**config.mk**
```make
export PLATFORM = asap7
export DESIGN_NAME = instruction_fetch_unit
export DESIGN_NICKNAME = d
export VERILOG_FILES = /design/src/rtl/cpu_pkg.sv /design/src/rtl/fetch_pc_reg.sv /design/src/rtl/instruction_fetch_unit.sv
export SDC_FILE = /design/constraint.sdc
export NUM_CORES = 1
export LEC_CHECK = 0
export ABC_AREA = 1
export BUFFER_PORTS_ARGS = -buffer_cell BUFx4_ASAP7_75t_R
export CAP_MARGIN = 20
export CORE_MARGIN = 1
export CORE_UTILIZATION = 50
export CORNER = WC
export DETAILED_ROUTE_END_ITERATION = 8
export GPL_TIMING_DRIVEN = 0
export HOLD_SLACK_MARGIN = 2.0
export PLACE_DENSITY = 0.83
export SETUP_SLACK_MARGIN = 15.0
export SLEW_MARGIN = 10
export SYNTH_ARGS = -nofsm -noshare
export SYNTH_HDL_FRONTEND = slang
export SYNTH_SLANG_ARGS = --single-unit
export TNS_END_PERCENT = 30
```
**constraint.sdc**
```tcl
# times in ps, capacitances in fF
create_clock -name Clk -period 440 [get_ports Clk]
set_clock_uncertainty 10 [all_clocks]
set_input_delay 22 -clock Clk [delete_from_list [all_inputs] [get_ports Clk]]
set_output_delay 22 -clock Clk [all_outputs]
set_load 1 [all_outputs]
```
**src/rtl/cpu_pkg.sv**
```systemverilog
// rtl/cpu_pkg.sv - shared CPU widths, halt encoding, fetch states and instruction field layout
package cpu_pkg;

  localparam int          DEF_ADDR_W    = 16;
  localparam int          DEF_DATA_W    = 32;
  localparam logic [31:0] DEF_HALT_WORD = 32'hFFFF_FFFF;

  typedef enum logic [1:0] {
    FETCH_IDLE,
    FETCH_REQ,
    FETCH_WAIT,
    FETCH_HOLD
  } fetch_state_e;

  // Register/ALU form: Cond[31:28] OpCode[27:24] S[23] dest[22:19] src2[18:15] src1[14:11] IV_ShftRor[10:6]
  typedef struct packed {
    logic [3:0] cond;
    logic [3:0] opcode;
    logic       s;
    logic [3:0] dest;
    logic [3:0] src2;
    logic [3:0] src1;
    logic [4:0] iv_shft_ror;
    logic [5:0] rsvd;
  } instr_alu_t;

  // Move-immediate form: IV_Mov[18:3] overlays src2/src1/IV_ShftRor
  typedef struct packed {
    logic [3:0]  cond;
    logic [3:0]  opcode;
    logic        s;
    logic [3:0]  dest;
    logic [15:0] iv_mov;
    logic [2:0]  rsvd;
  } instr_mov_t;

  typedef union packed {
    instr_alu_t alu;
    instr_mov_t mov;
  } instr_t;

endpackage

```
**src/rtl/fetch_pc_reg.sv**
```systemverilog
// rtl/fetch_pc_reg.sv - program counter with redirect load and wrapping increment
module fetch_pc_reg #(
  parameter int                ADDR_W   = 16,
  parameter logic [ADDR_W-1:0] RESET_PC = '0
) (
  input  logic              clk_i,
  input  logic              rst_ni,
  input  logic              load_i,
  input  logic [ADDR_W-1:0] target_i,
  input  logic              inc_i,
  output logic [ADDR_W-1:0] pc_o
);

  logic [ADDR_W-1:0] pc_q, pc_d;

  // Redirect beats increment; the increment wraps silently at the top of the address space.
  always_comb begin
    pc_d = pc_q;
    if (load_i) begin
      pc_d = target_i;
    end else if (inc_i) begin
      pc_d = pc_q + ADDR_W'(1);
    end
  end

  always_ff @(posedge clk_i or negedge rst_ni) begin
    if (!rst_ni) begin
      pc_q <= RESET_PC;
    end else begin
      pc_q <= pc_d;
    end
  end

  assign pc_o = pc_q;

endmodule

```
**src/rtl/instruction_fetch_unit.sv**
```systemverilog
// rtl/instruction_fetch_unit.sv - PC-driven instruction fetch with RAM sharing, redirect and halt
module instruction_fetch_unit
  import cpu_pkg::*;
#(
  parameter int                ADDR_W    = DEF_ADDR_W,
  parameter int                DATA_W    = DEF_DATA_W,
  parameter int                RAM_LAT   = 1,
  parameter logic [ADDR_W-1:0] RESET_PC  = '0,
  parameter logic [DATA_W-1:0] HALT_WORD = DEF_HALT_WORD
) (
  input  logic              Clk,
  input  logic              Reset,
  input  logic              run,
  input  logic              mem_busy,
  input  logic              pc_load,
  input  logic [ADDR_W-1:0] pc_target,
  input  logic [DATA_W-1:0] Ram_data,
  output logic              Enable,
  output logic              RW_ram,
  output logic [ADDR_W-1:0] Address_out,
  output logic [DATA_W-1:0] instruction,
  output logic [ADDR_W-1:0] instr_pc,
  output logic              instr_valid,
  input  logic              instr_ready,
  output logic [ADDR_W-1:0] pc,
  output logic              halted
);

  fetch_state_e      state_q, state_d;
  logic [1:0]        cnt_q, cnt_d;
  logic              enable_q, enable_d;
  logic [ADDR_W-1:0] addr_q, addr_d;
  logic [DATA_W-1:0] instr_q, instr_d;
  logic [ADDR_W-1:0] instr_pc_q, instr_pc_d;
  logic              valid_q, valid_d;
  logic              halted_q, halted_d;
  logic              pc_inc;
  logic [ADDR_W-1:0] pc_cur;
  logic [ADDR_W-1:0] pc_next;
  logic              handshake;
  logic              can_start;

  fetch_pc_reg #(
    .ADDR_W   (ADDR_W),
    .RESET_PC (RESET_PC)
  ) u_pc (
    .clk_i    (Clk),
    .rst_ni   (Reset),
    .load_i   (pc_load),
    .target_i (pc_target),
    .inc_i    (pc_inc),
    .pc_o     (pc_cur)
  );

  assign pc_next   = pc_load ? pc_target : pc_cur;
  assign handshake = valid_q & instr_ready;
  assign can_start = run & ~mem_busy & ~halted_q;

  always_comb begin
    state_d    = state_q;
    cnt_d      = cnt_q;
    instr_d    = instr_q;
    instr_pc_d = instr_pc_q;
    valid_d    = valid_q;
    halted_d   = halted_q;
    pc_inc     = 1'b0;

    if (pc_load) begin
      // Redirect drops whatever is in flight or held; a handshake in the same cycle still consumed it.
      valid_d  = 1'b0;
      halted_d = 1'b0;
      cnt_d    = '0;
      state_d  = (run && !mem_busy) ? FETCH_REQ : FETCH_IDLE;
    end else begin
      unique case (state_q)
        FETCH_IDLE: begin
          if (can_start) state_d = FETCH_REQ;
        end
        FETCH_REQ: begin
          if (mem_busy) begin
            state_d = FETCH_IDLE;
          end else begin
            cnt_d   = 2'(RAM_LAT);
            state_d = FETCH_WAIT;
          end
        end
        FETCH_WAIT: begin
          if (mem_busy) begin
            cnt_d   = '0;
            state_d = FETCH_IDLE;
          end else if (cnt_q <= 2'd1) begin
            cnt_d      = '0;
            instr_d    = Ram_data;
            instr_pc_d = pc_cur;
            valid_d    = 1'b1;
            pc_inc     = 1'b1;
            if (Ram_data == HALT_WORD) halted_d = 1'b1;
            state_d    = FETCH_HOLD;
          end else begin
            cnt_d = cnt_q - 2'd1;
          end
        end
        FETCH_HOLD: begin
          if (handshake) begin
            valid_d = 1'b0;
            state_d = can_start ? FETCH_REQ : FETCH_IDLE;
          end
        end
        default: state_d = FETCH_IDLE;
      endcase
    end

    enable_d = (state_d == FETCH_REQ) || (state_d == FETCH_WAIT);
    addr_d   = (state_d == FETCH_REQ) ? pc_next : addr_q;
  end

  always_ff @(posedge Clk or negedge Reset) begin
    if (!Reset) begin
      state_q    <= FETCH_IDLE;
      cnt_q      <= '0;
      enable_q   <= 1'b0;
      addr_q     <= RESET_PC;
      instr_q    <= '0;
      instr_pc_q <= '0;
      valid_q    <= 1'b0;
      halted_q   <= 1'b0;
    end else begin
      state_q    <= state_d;
      cnt_q      <= cnt_d;
      enable_q   <= enable_d;
      addr_q     <= addr_d;
      instr_q    <= instr_d;
      instr_pc_q <= instr_pc_d;
      valid_q    <= valid_d;
      halted_q   <= halted_d;
    end
  end

  assign Enable      = enable_q;
  assign RW_ram      = 1'b1;
  assign Address_out = addr_q;
  assign instruction = instr_q;
  assign instr_pc    = instr_pc_q;
  assign instr_valid = valid_q;
  assign pc          = pc_cur;
  assign halted      = halted_q;

endmodule

```
=== After elaboration in Yosys (flattened, before gate mapping) ===
Index checks and enable logic that the tools add are counted.
W data, S select, Z words.

* Flip-flop bits (word level): 87
* Bits in latches: 0
* RAM bits: 0
* ROM bits: 0
* Bits of input ports: 54
* Output and inout port bits: 84
* Logic and storage cells: 74
* Memories kept: 0

* Add/sub/neg operators: 2
* Multiply operators: 0
* Divide/modulo/power cells: 0
* Magnitude comparators: 1
* Eq/ne operators: 11
* Shift-type cells: 0
* Muxes and demuxes: 31
* Bitwise operators: 6
* Reduce and logical (&&, ||, !) cells: 14

{| class="wikitable"
|+ Operator list
! kind !! number
|-
| $mux W16 || 3
|-
| $eq A32 B32 Y1 const B || 1
|-
| $mux W2 || 10
|-
| $add A16 B1 Y16 const B || 1
|-
| $mux W1 || 15
|-
| $ne A3 B3 Y1 const B || 4
|-
| $reduce_and A4 Y1 || 3
|-
| $pmux W2 S4 || 1
|-
| $reduce_bool A2 Y1 || 4
|-
| $eq A2 B2 Y1 const B || 3
|-
| $reduce_bool A3 Y1 || 2
|-
| $eq A2 B1 Y1 const B || 2
|-
| $pmux W2 S2 || 1
|-
| $and A1 B1 Y1 || 3
|-
| $not A1 Y1 || 3
|-
| $le A2 B1 Y1 const B || 1
|-
| $logic_not A2 Y1 || 1
|-
| $ne A2 B1 Y1 const B || 1
|-
| $pmux W1 S2 || 1
|-
| $reduce_and A2 Y1 || 1
|-
| $sub A2 B1 Y2 const B || 1
|-
| $logic_and A1 B1 Y1 || 1
|-
| $logic_not A1 Y1 || 1
|-
| $logic_or A1 B1 Y1 || 1
|}

=== Longest topological paths before layout ===
Gate-level depths: netlist of the first run.

* Depth in word-level cells: 9
* Mapped depth: 10
* Mapped depth without buffers: 8

=== Cells and area by module ===
From an unflattened synthesis of the first run, not the netlist that was laid out.

* Cells, all modules: 529
* Area total of the unflattened synthesis: 72.973 um2

{| class="wikitable"
|+ By module, submodules not included
! module !! times used !! cells each !! area an instance (um2) !! sequential area each (um2)
|-
| instruction_fetch_unit || 1 || 395 || 55.069 || 26.915
|-
| fetch_pc_reg || 1 || 134 || 17.904 || 6.065
|}

=== Worst setup path after synthesis of the first run ===
No wires, ideal clock.

* Kind: register to register
* From: register state_q[0]
* To: register addr_q[10], in the netlist Address_out[10]
* Library setup time: 36.9 ps
* Arrival time: 420.2 ps
* Data required time: 393.1 ps
* Slack: -27.2 ps
* Cell stages (with the launch flop): 9
* Path buffers: 1
* Period minus slack after synthesis: 467.2 ps
* Cell sequence: DFFASRHQNx1 INVx4 NOR2x2 NAND2x2 NAND2x2 OAI21x1 BUFx6f OAI21x1 OAI21x1

* Cells in the longest elaborated chain, start to end: 5
* Elaborated cells on any way between the ends: 11
* Classes of those cells: eq/ne: 4; mux: 6; reduce/logical: 1

{| class="wikitable"
|+ RTL lines
! what !! line !! text
|-
| start, declared || instruction_fetch_unit.sv:29 || <nowiki>fetch_state_e state_q, state_d;</nowiki>
|-
| start signal, assigned || instruction_fetch_unit.sv:128 || <nowiki>state_q <= state_d;</nowiki>
|-
| $mux W2 || instruction_fetch_unit.sv:91 || <nowiki>end else if (cnt_q <= 2'd1) begin</nowiki>
|-
| $mux W2 || instruction_fetch_unit.sv:88 || <nowiki>if (mem_busy) begin</nowiki>
|-
| $pmux W2 S4 (*) || instruction_fetch_unit.sv:75 || <nowiki>unique case (state_q)</nowiki>
|-
| $mux W2 (*) || instruction_fetch_unit.sv:68 || <nowiki>if (pc_load) begin</nowiki>
|-
| $eq A2 B1 Y1 (*) || instruction_fetch_unit.sv:114 || <nowiki>addr_d = (state_d == FETCH_REQ) ? pc_next : addr_q;</nowiki>
|-
| end signal, assigned || instruction_fetch_unit.sv:131 || <nowiki>addr_q <= addr_d;</nowiki>
|-
| end, declared || instruction_fetch_unit.sv:32 || <nowiki>logic [ADDR_W-1:0] addr_q, addr_d;</nowiki>
|}

Every way passes the cells marked *; elsewhere a longest branch is shown, timed or not.
A chain may end at the register's enable or synchronous reset.

=== Worst setup path after layout of the first run ===
* From: register cnt_q[1]
* To: register instr_q[16], in the netlist instruction[16]

* Cells in the longest elaborated chain, start to end: 2

{| class="wikitable"
|+ RTL lines
! what !! line !! text
|-
| start, declared || instruction_fetch_unit.sv:30 || <nowiki>logic [1:0] cnt_q, cnt_d;</nowiki>
|-
| start signal, assigned || instruction_fetch_unit.sv:129 || <nowiki>cnt_q <= cnt_d;</nowiki>
|-
| $le A2 B1 Y1 || instruction_fetch_unit.sv:91 ||
|-
| $reduce_and A4 Y1 (no source line) || - ||
|-
| end signal, assigned || instruction_fetch_unit.sv:132 || <nowiki>instr_q <= instr_d;</nowiki>
|-
| end, declared || instruction_fetch_unit.sv:33 || <nowiki>logic [DATA_W-1:0] instr_q, instr_d;</nowiki>
|}

Every way passes these cells.

==> results of run 1 <==
synthesized netlist by cell type (3+ instances only):
library cell / count / share of area (%)
INVx2: 3 / 0.24
NAND3x1: 7 / 1.6
OR3x1: 5 / 0.61
BUFx2: 20 / 2.0
AND2x2: 19 / 2.3
NOR2x2: 6 / 1.2
AND3x1: 53 / 6.5
XOR2x2: 5 / 1.1
AO221x1: 3 / 0.61
INVx1: 96 / 5.9
NAND2x2: 4 / 0.81
NOR2x1: 37 / 4.5
DFFASRHQNx1: 87 / 46
OA21x2: 10 / 1.4
AOI21x1: 17 / 2.8
AO21x1: 61 / 7.5
BUFx3: 3 / 0.37
OAI21x1: 40 / 6.5
NAND2x1: 47 / 5.7
critical path, delay by kind of cell (launching register included):
family          cells  cell delay (ps)
flops               1               93
simple gates        3              106
buf+inv             3              157
compound gates      1               30
registers in the layout, indices dropped and copies added (netlist names):
name / count
halted: 1
instr_pc: 16
state_q: 2
Enable: 1
instr_valid: 1
Address_out: 16
cnt_q: 2
u_pc.pc_o: 16
instruction: 32
area by class of cell:
| class | count | share of cell area, % |
|---|---|---|
| sequential | 87 | 32.3 |
| multi-input combinational | 321 | 31.2 |
| timing repair buffer | 242 | 21.8 |
| inverter | 101 | 4.47 |
| tie | 88 | 3.77 |
| tap | 88 | 2.51 |
| buffer | 26 | 2.31 |
| clock buffer | 11 | 1.27 |
| clock inverter | 5 | 0.471 |
report_power, final:
| group | switching, mW | total (mW) | internal (mW) |
|---|---|---|---|
| clock | 0.0661 | 0.114 | 0.0476 |
| combinational | 0.133 | 0.297 | 0.163 |
| sequential | 0.0209 | 0.259 | 0.238 |
| total | 0.220 | 0.670 | 0.448 |
logic make-up after synthesis:
group	count (synthesis)	synth area share [%]
buffers and inverters	127	9.52
other	1	0.0611
and+or+nand+nor	182	23.8
AOI/OAI and AO/OA	132	18.9
DFF	87	46.1
xor gates and xnor gates	7	1.57
per-layer routing:
| metal | global-route usage [%] | share of wire, % | vias up |
|---|---|---|---|
| M2 | 24.2 | 31 | 3232 |
| M3 | 26.0 | 51 | 489 |
| M5 | 3.28 | 2.6 | 0 |
| M4 | 5.84 | 15 | 68 |
| M7 | 0 | 0 | - |
| M1 | - | - | 2284 |
| M6 | 0 | 0 | 0 |
how the worst max path moves through the flow:
| stage | startpoint | to | slack [ps] | depth (start not counted) |
|---|---|---|---|---|
| 3_3_place_gp | state_q[0]$_DFF_PN0_ | Address_out[12]$_DFFE_PN0P_ | -60 | 8 |
| 4_1_cts | state_q[1]$_DFF_PN0_ | Address_out[1]$_DFFE_PN0P_ | 14 | 10 |
| 3_5_place_dp | state_q[0]$_DFF_PN0_ | Address_out[10]$_DFFE_PN0P_ | -66 | 8 |
| 2_1_floorplan | state_q[0]$_DFF_PN0_ | Address_out[10]$_DFFE_PN0P_ | -18 | 8 |
| 5_1_grt | cnt_q[1]$_DFFE_PN0P_ | instruction[18]$_DFFE_PN0P_ | 12 | 7 |
| 6_report | cnt_q[1]$_DFFE_PN0P_ | instruction[16]$_DFFE_PN0P_ | 18 | 7 |
metrics by stage:
step                      setup TNS (ps)  hold WS (ps)  util, %  power [mW]  cells
after floorplan                     -177         -16.2        -       0.408    623
after global placement             -1916          79.0     64.7       0.536    846
after detailed placement           -2168          40.2     65.1       0.542    848
after CTS                              0          4.10     71.6       0.666    961
after global routing                   0          2.78     72.1       0.694    969
final                                  0          6.78     72.1       0.670    969
repair_timing:
action	4_1_cts	5_1_grt
gates cloned	0	0
resized for setup	4	4
hold buffers	87	1
endpoints found under the setup margin	71	38
pin swaps	4	2
endpoints found under the hold margin	149	1
setup buffers	10	7
==> metrics.csv, run 1 <==
metric;value;unit
cp_slowest_cell;DFFASRHQNx1;
wl;1890;µm
grt-ovfl-total;0;
final_max_slew_viol_count;0;
num_vias;6073;
p_per_area;6550;nW/µm²
fmax;2370;MHz
synth_area;71.6;µm²
critPathKind;register to register;
core_area;142;µm²
drtIter0Drc;158;
ys_seq_area_share;46.1;%
cp_max_fo;10;
drc;0;
status;completed;
place.port_buffers;135;
grt_start_max_net_pins;34;
setup_ws;17.6;ps
worst_pin_slew;177;ps
dieArea;195;µm²
async_flop_share;100;%
worstHoldStart;pc_target[15];
regArea;33.0;µm²
cp-start-kind;register;
ioPinCount;138;
vias_per_cell;6.27;
power_leakage;1060;nW
crit_top_cell;BUFx2;
insertion_delay;97;ps
wl_m3;969;µm
worst_setup_path_end_kind;register;
grt_usage;12.2;%
htreeDepth;3;
cts_tree;done;
fin_crit;422;ps
ant_nets;0;
gp_congestion;0.581;
hold_violations;0;
grt_pass1_vias;6083;
hp-class;primary input to register;
maxCapViolCount;0;
ys_types;28;
r2r_cells;7;
dp_hpwl;1360;µm
dp_slack;-66.4;ps
r2r_end;instruction[16]$_DFFE_PN0P_;
grt_first_pass_wirelength;3010;µm
ys_seq_elements;87;
final_cell_mix;BUFx4, BUFx2, INVx1;
cts_buffer_depth;2;
num_antenna_cells;0;
final-setup-viol-count;0;
synthCells;536;
min_to;u_pc.pc_o[15]$_DFFE_PN0P_;
area_delta_synth_final;42.8;%
multi_input_area;31.8;µm²
numClockSinks;87;
num-nets-final;930;
drive_above_1_share;38.7;%
min_delay_path_depth;5;
start_util;50.5;%
die_h;14.0;µm
placed_area;92.3;µm²
timing.slew.headroom;44.6;%
root_buffer;BUFx4;
ff2ff_setup_slack;18;ps
worstPathCellList;BUFx2 -> NAND2x1 -> NOR2x1 -> BUFx2 -> BUFx2 -> AND3x1 -> AO21x1;
rsz0062_at_grt;yes;
drtPass1Iterations;3;
critical_path_arrival;483;ps
min_period_over_period;96.0;%
cts.clk_slew.worst_paths;45;ps
wl_m4;282;µm
r2r-start;cnt_q[1]$_DFFE_PN0P_;
critPathMaxStageDelay;93;ps
ir_worst_vdd;2.09;mV
wl_per_cell;1.95;µm
yosysWarnings;1;
num_rows;44;
crit_required;501;ps
ys_dominant_reg_cell;DFFASRHQNx1;
die_w;14.0;µm
finish.instance_area;102;µm²
avgSynthCellArea;0.134;µm²
cts_made_buffers;9;
mostFrequentLayoutCell;BUFx4;
fill_cells;679;
drt-m2-wl;585;µm
(Power assumes the default switching activity.)
==> run 2: changes to the inputs <==
Settings changed: CTS_BUF_LIST from default to BUFx16f_ASAP7_75t_R.
==> run 2 against run 1 <==
Against the previous run: critical path type unchanged; worst hold slack got worse by 3.8 ps; sequential power about the same; combinational power decreased by 5%; routed wire length decreased by 9.3%; clock power increased by 70%; flip-flop and latch count unchanged; design area decreased by 4.4%; final cell count decreased by 9.0%; critical endpoint is now u_pc.pc_o[12]$_DFFE_PN0P_; power increased by 10%.
==> metrics.csv, run 2 (same netlist as run 1, synthesis figures left out) <==
metric;value;unit;change
ant_nets;0;;unchanged
critPathMaxStageDelay;92;ps;about the same
grt_usage;11.1;%;-1.1 points
grt_pass1_vias;5597;;-8.0%
drtPass1Iterations;3;;unchanged
num_vias;5634;;-7.2%
status;completed;;
fmax;2420;MHz;+2.3%
vias_per_cell;6.39;;+1.9%
num_rows;44;;unchanged
wl_per_cell;1.94;µm;-0.32%
cp_slowest_cell;DFFASRHQNx1;;
die_h;14.0;µm;unchanged
largest_register_ffs;32;;unchanged
min_period_over_period;93.9;%;-2.1 points
fill_cells;748;;+10%
ioPinCount;138;;unchanged
gp_congestion;0.581;;unchanged
hp-class;primary input to asynchronous set/reset pin;;
dieArea;195;µm²;unchanged
insertion_delay;66;ps;-31 ps
wl;1710;µm;-9.3%
worst_pin_slew;177;ps;-0.159 ps
critical_path_arrival;434;ps;-49 ps
cts_made_buffers;9;;unchanged
maxCapViolCount;0;;unchanged
root_buffer;BUFx16f;;
htreeDepth;3;;unchanged
final_max_slew_viol_count;0;;unchanged
final-setup-viol-count;0;;unchanged
cts_buffer_depth;2;;unchanged
worst_setup_path_end_kind;register;;
multi_input_area;31.9;µm²;+0.18%
final_cell_mix;BUFx4, INVx1, TIEHIx1;;
grt_first_pass_wirelength;2730;µm;-9.2%
place.port_buffers;135;;unchanged
wl_m3;840;µm;-13%
critPathKind;register to register;;
holdWs;2.98;ps;-3.80 ps
p_per_area;7550;nW/µm²;+15%
num_antenna_cells;0;;unchanged
setup_ws;26.9;ps;+9.31 ps
fin_crit;413;ps;-9.31 ps
grt-ovfl-total;0;;unchanged
start_util;50.5;%;unchanged
cts.clk_slew.worst_paths;17;ps;-28 ps
num-nets-final;843;;-9.4%
dp_hpwl;1360;µm;unchanged
cts_tree;done;;
timing.slew.headroom;44.6;%;+0.050 points
die_w;14.0;µm;unchanged
hold_violations;0;;unchanged
drc;0;;unchanged
drtIter0Drc;150;;-5.1%
numClockSinks;87;;unchanged
wl_m4;259;µm;-8.2%
worstPathCellList;BUFx6f -> NOR2x2 -> NAND2x2 -> NOR2x2 -> BUFx2 -> NAND2x1 -> OR3x1 -> NAND2x1;;
mostFrequentLayoutCell;BUFx4;;
area_delta_synth_final;36.5;%;
cp-start-kind;register;;
regArea;33.0;µm²;unchanged
power_leakage;1030;nW;-3.5%
crit_required;461;ps;-39 ps
drt-m2-wl;564;µm;-3.6%
grt_start_max_net_pins;34;;unchanged
ir_worst_vdd;2.58;mV;+24%
core_area;142;µm²;unchanged
dp_slack;-66.4;ps;unchanged
rsz0062_at_grt;no;;
cp_max_fo;9;;-1
drive_above_1_share;32.1;%;-6.6 points
## run 2: cell types whose count changed in the layout (fill, tap and decap cells not counted), moves of 2 or more
cell | previous run | this run
BUFx2 | 122 | 33
BUFx4 | 144 | 135
BUFx16f | 2 | 11
INVx2 | 5 | 7
## run 2: final timing paths
path / startpoint / endpoint / slack [ps] / cells after the start
worst min-delay path: Reset / Address_out[5]$_DFFE_PN0P_ / 3 / 3
worst max register to register: state_q[1]$_DFF_PN0_ / u_pc.pc_o[12]$_DFFE_PN0P_ / 27 / 8
min in group Clk: Ram_data[15] / instruction[15]$_DFFE_PN0P_ / 9 / 3
worst min register to register: Address_out[6]$_DFFE_PN0P_ / Address_out[6]$_DFFE_PN0P_ / 85 / 3
worst max-delay path: state_q[1]$_DFF_PN0_ / u_pc.pc_o[12]$_DFFE_PN0P_ / 27 / 8
max in group asynchronous: Reset / instr_pc[8]$_DFFE_PN0P_ / 329 / 3
## run 2: critical path: cells and delay by family (launching register included)
family | cells | cell delay [ps]
flops | 1 | 92
simple gates | 6 | 176
buf+inv | 2 | 98
## run 2: routing by layer
| metal | share of wire [%] | vias up | global-route usage (%) |
|---|---|---|---|
| M3 | 49 | 448 | 22.6 |
| M5 | 2.7 | 0 | 3.13 |
| M7 | 0 | - | 0 |
| M2 | 33 | 3014 | 22.8 |
| M4 | 15 | 62 | 5.70 |
| M1 | - | 2110 | - |
| M6 | 0 | 0 | 0 |
## run 2: cell type report
class	count	area share, %
plain buffers	26	2.45
clock buffers	9	2.96
clock inverters	7	0.612
inverters	101	4.67
multi-input cells	321	32.7
flip-flops and latches	87	33.8
well taps	88	2.63
tie cells	88	3.94
repair buffers	155	16.3
## run 2: what timing repair did
action | 4_1_cts | 5_1_grt
setup buffers | 7 | 9
endpoints found under the setup margin | 71 | 70
hold buffers | 2 | 0
pin swaps | 6 | 2
resized for setup | 8 | 3
endpoints found under the hold margin | 26 | 0
## run 2: stage by stage
stage                     instance area [µm²]  util, %  total power, mW  TNS [ps]  instances
after floorplan                          75.4        -            0.408      -177        623
after global placement                   91.7     64.7            0.536     -1916        846
after detailed placement                 92.3     65.1            0.542     -2168        848
after CTS                                97.0     68.4            0.739         0        873
after global routing                     97.7     68.9            0.763         0        882
final                                    97.7     68.9            0.738         0        882
## run 2: power breakdown
group	internal (mW)	switching (mW)
sequential	0.240	0.0208
clock	0.116	0.0778
combinational	0.155	0.127
total	0.511	0.226
==> run 3: changes to the inputs <==
Settings changed: ABC_AREA 1 to 0, CORE_UTILIZATION 50 to 49.
==> run 3 against run 2 <==
Against the previous run: the run now ends with negative setup slack unresolved; synthesized area fell by 7.9%; routed wire length fell by 8.8%; combinational power fell by 18%; critical path depth fell by 2; register-to-register slack got worse by 41 ps; setup slack got worse by 41 ps; clock-buffer cell count did not move; global-route usage fell by 0.63 points.
==> metrics.csv, run 3 <==
metric;value;unit;change
status;finished with violations;;
violations;negative setup slack;;
async_flop_share;100;%;unchanged
wl_per_cell;1.89;µm;-2.8%
wl;1560;µm;-8.8%
busiest_layer;M2;;
gp_congestion;0.557;;-4.1%
ys_dominant_reg_cell;DFFASRHQNx1;;
fin_crit;454;ps;+41.1 ps
setup_ws;-14.2;ps;-41.1 ps
p_per_area;7050;nW/µm²;-6.6%
r2r-start;u_pc.pc_o[0]$_DFFE_PN0P_;;
synth_area;65.9;µm²;-7.9%
critPathKind;register to register;;
cp-start-kind;register;;
final-setup-viol-count;27;;+27
min_delay_path_depth;2;;
root_buffer;BUFx16f;;
grt_usage;10.4;%;-0.63 points
htreeDepth;3;;unchanged
drc;0;;unchanged
min_to;u_pc.pc_o[12]$_DFFE_PN0P_;;
yosysWarnings;1;;unchanged
dp_hpwl;1190;µm;-13%
ys_seq_area_share;50.0;%;+4.0 points
die_h;13.6;µm;-2.6%
ioPinCount;138;;unchanged
grt-ovfl-total;0;;unchanged
synthCells;465;;-13%
yosysMostFrequentCell;INVx1;;
m2_usage;23.2;%;+0.41 points
worst_setup_path_end_kind;register;;
start_util;50.3;%;-0.18 points
grt_start_max_net_pins;37;;+8.8%
r2r_cells;6;;-2
ff2ff_setup_slack;-14;ps;-41 ps
core_area;131;µm²;-7.6%
cp_max_fo;7;;-2
worst_pin_slew;123;ps;-54.3 ps
final_max_slew_viol_count;0;;unchanged
cts_buffer_depth;2;;unchanged
cts_tree;done;;
place.port_buffers;136;;+0.74%
ys_seq_elements;87;;unchanged
cp_slowest_cell;DFFASRHQNx1;;
synthTopCellsByCount;INVx1, DFFASRHQNx1, AO21x1;;
avgSynthCellArea;0.142;µm²;+6.2%
critPathMaxStageDelay;90;ps;-3 ps
ant_nets;0;;unchanged
netlist.area_leader.share;50.0;%;+4.0 points
power_leakage;1080;nW;+4.8%
vias_per_cell;6.33;;-0.89%
insertion_delay;66;ps;about the same
fmax;2200;MHz;-9.1%
path_delay_family;simple AND/OR/NAND/NOR gates;;
hold_violations;0;;unchanged
mostFrequentLayoutCell;BUFx4;;
grtUsagem3;21.4;%;-1.2 points
use_m4;3.32;%;-2.4 points
hp-class;primary input to register;;
cts.clk_slew.worst_paths;17;ps;about the same
drtPass1Iterations;3;;unchanged
numClockSinks;87;;unchanged
dp_slack;-50.8;ps;+15.6 ps
num_rows;42;;-4.5%
grt_first_pass_wirelength;2440;µm;-11%
num-nets-final;793;;-5.9%
crit_required;460;ps;about the same
ir_worst_vdd;3.17;mV;+23%
final_cell_mix;BUFx4, INVx1, TIEHIx1;;
r2r_end;u_pc.pc_o[11]$_DFFE_PN0P_;;
critical_path_arrival;474;ps;+40 ps
drtIter0Drc;98;;-35%
synth_area_leaders;DFFASRHQNx1, AO21x1, INVx1;;
num_vias;5242;;-7.0%
worstHoldStart;pc_target[12];;
synth_largest_area_cell;DFFASRHQNx1;;
crit_top_cell;OR4x1;;
cts_made_buffers;9;;unchanged
ys_types;29;;+3.6%
path_buf_inv;1;;-1
dieArea;185;µm²;-5.2%
rsz0062_at_grt;yes;;
num_antenna_cells;0;;unchanged
maxCapViolCount;0;;unchanged
total_power;0.664;mW;-10%
die_w;13.6;µm;-2.6%
largest_register_ffs;32;;unchanged
worstPathCellList;BUFx6f -> OR4x1 -> OR4x1 -> OR5x1 -> XNOR2x1 -> OAI21x1;;
drive_above_1_share;40.1;%;+7.9 points
min_period_over_period;103;%;+9.3 points
area_delta_synth_final;43.0;%;
timing.slew.headroom;61.6;%;+17 points
grt_pass1_vias;5063;;-9.5%
## run 3: changes by cell type after synthesis, moves of 6 or more
cell,delta
OR4x1,+10
OR2x2,+6
AOI211x1,+16
AO21x1,-13
OAI21x1,-25
NOR2x2,-6
NOR2x1,-26
OA21x2,+11
AND3x1,-48
NAND2x1,-22
NAND3x1,-7
OR3x1,+6
AND4x1,+6
AND2x2,+19
## run 3: cell type report
| class | count | area [µm²] |
|---|---|---|
| plain buffers | 29 | 2.89 |
| clock buffers | 9 | 2.89 |
| clock inverters | 7 | 0.394 |
| fillers | 631 | 36.8 |
| inverters | 93 | 4.08 |
| multi-input cells | 255 | 26.6 |
| flip-flops and latches | 87 | 33.0 |
| well taps | 84 | 2.45 |
| tie cells | 88 | 3.85 |
| repair buffers | 176 | 18.1 |
## run 3: repair_timing
| action | in CTS | in global routing |
|---|---|---|
| gates cloned | 2 | 0 |
| endpoints found under the hold margin | 26 | 0 |
| resized for setup | 25 | 12 |
| pin swaps | 12 | 9 |
| setup buffers | 20 | 5 |
| hold buffers | 11 | 0 |
| setup endpoints to repair | 68 | 75 |
## run 3: logic make-up after synthesis
logic type | after synthesis | share of synthesized area (%)
XOR/XNOR | 10 | 2.50
AND/OR/NAND/NOR | 121 | 16.7
AO/OA/AOI/OAI | 124 | 21.1
other | 1 | 0.0664
flip-flops | 87 | 50.0
buffers and inverters | 122 | 9.60
## run 3: worst max path at each step
stage	start	depth (start not counted)	to	slack [ps]
floorplan	u_pc.pc_o[2]$_DFFE_PN0P_	5	u_pc.pc_o[11]$_DFFE_PN0P_	-22
global placement	u_pc.pc_o[2]$_DFFE_PN0P_	5	u_pc.pc_o[11]$_DFFE_PN0P_	-46
detailed placement	u_pc.pc_o[2]$_DFFE_PN0P_	5	u_pc.pc_o[11]$_DFFE_PN0P_	-51
CTS	u_pc.pc_o[0]$_DFFE_PN0P_	6	u_pc.pc_o[11]$_DFFE_PN0P_	-12
global route	u_pc.pc_o[0]$_DFFE_PN0P_	6	u_pc.pc_o[11]$_DFFE_PN0P_	-24
finish	u_pc.pc_o[0]$_DFFE_PN0P_	6	u_pc.pc_o[11]$_DFFE_PN0P_	-14
## run 3: metal layers
layer	routed length [µm]	up-vias
M7	0	-
M6	0	0
M5	53	2
M4	192	64
M3	757	379
M2	558	2844
M1	-	1953
## run 3: power breakdown
part	switching, mW	internal [mW]
logic	0.0947	0.137
registers	0.0218	0.225
clock network	0.0719	0.113
## run 3: metrics by stage
step	hold slack, ps	cells	utilization (%)	TNS (ps)	area [µm²]
final	8.10	828	71.9	-204	94.2
after global routing	5.26	828	71.9	-443	94.2
after CTS	7.24	823	71.3	-61.5	93.5
after detailed placement	31.2	774	66.2	-771	86.8
after global placement	66.6	772	65.7	-653	86.2
after floorplan	-16.2	552	-	-151	69.8
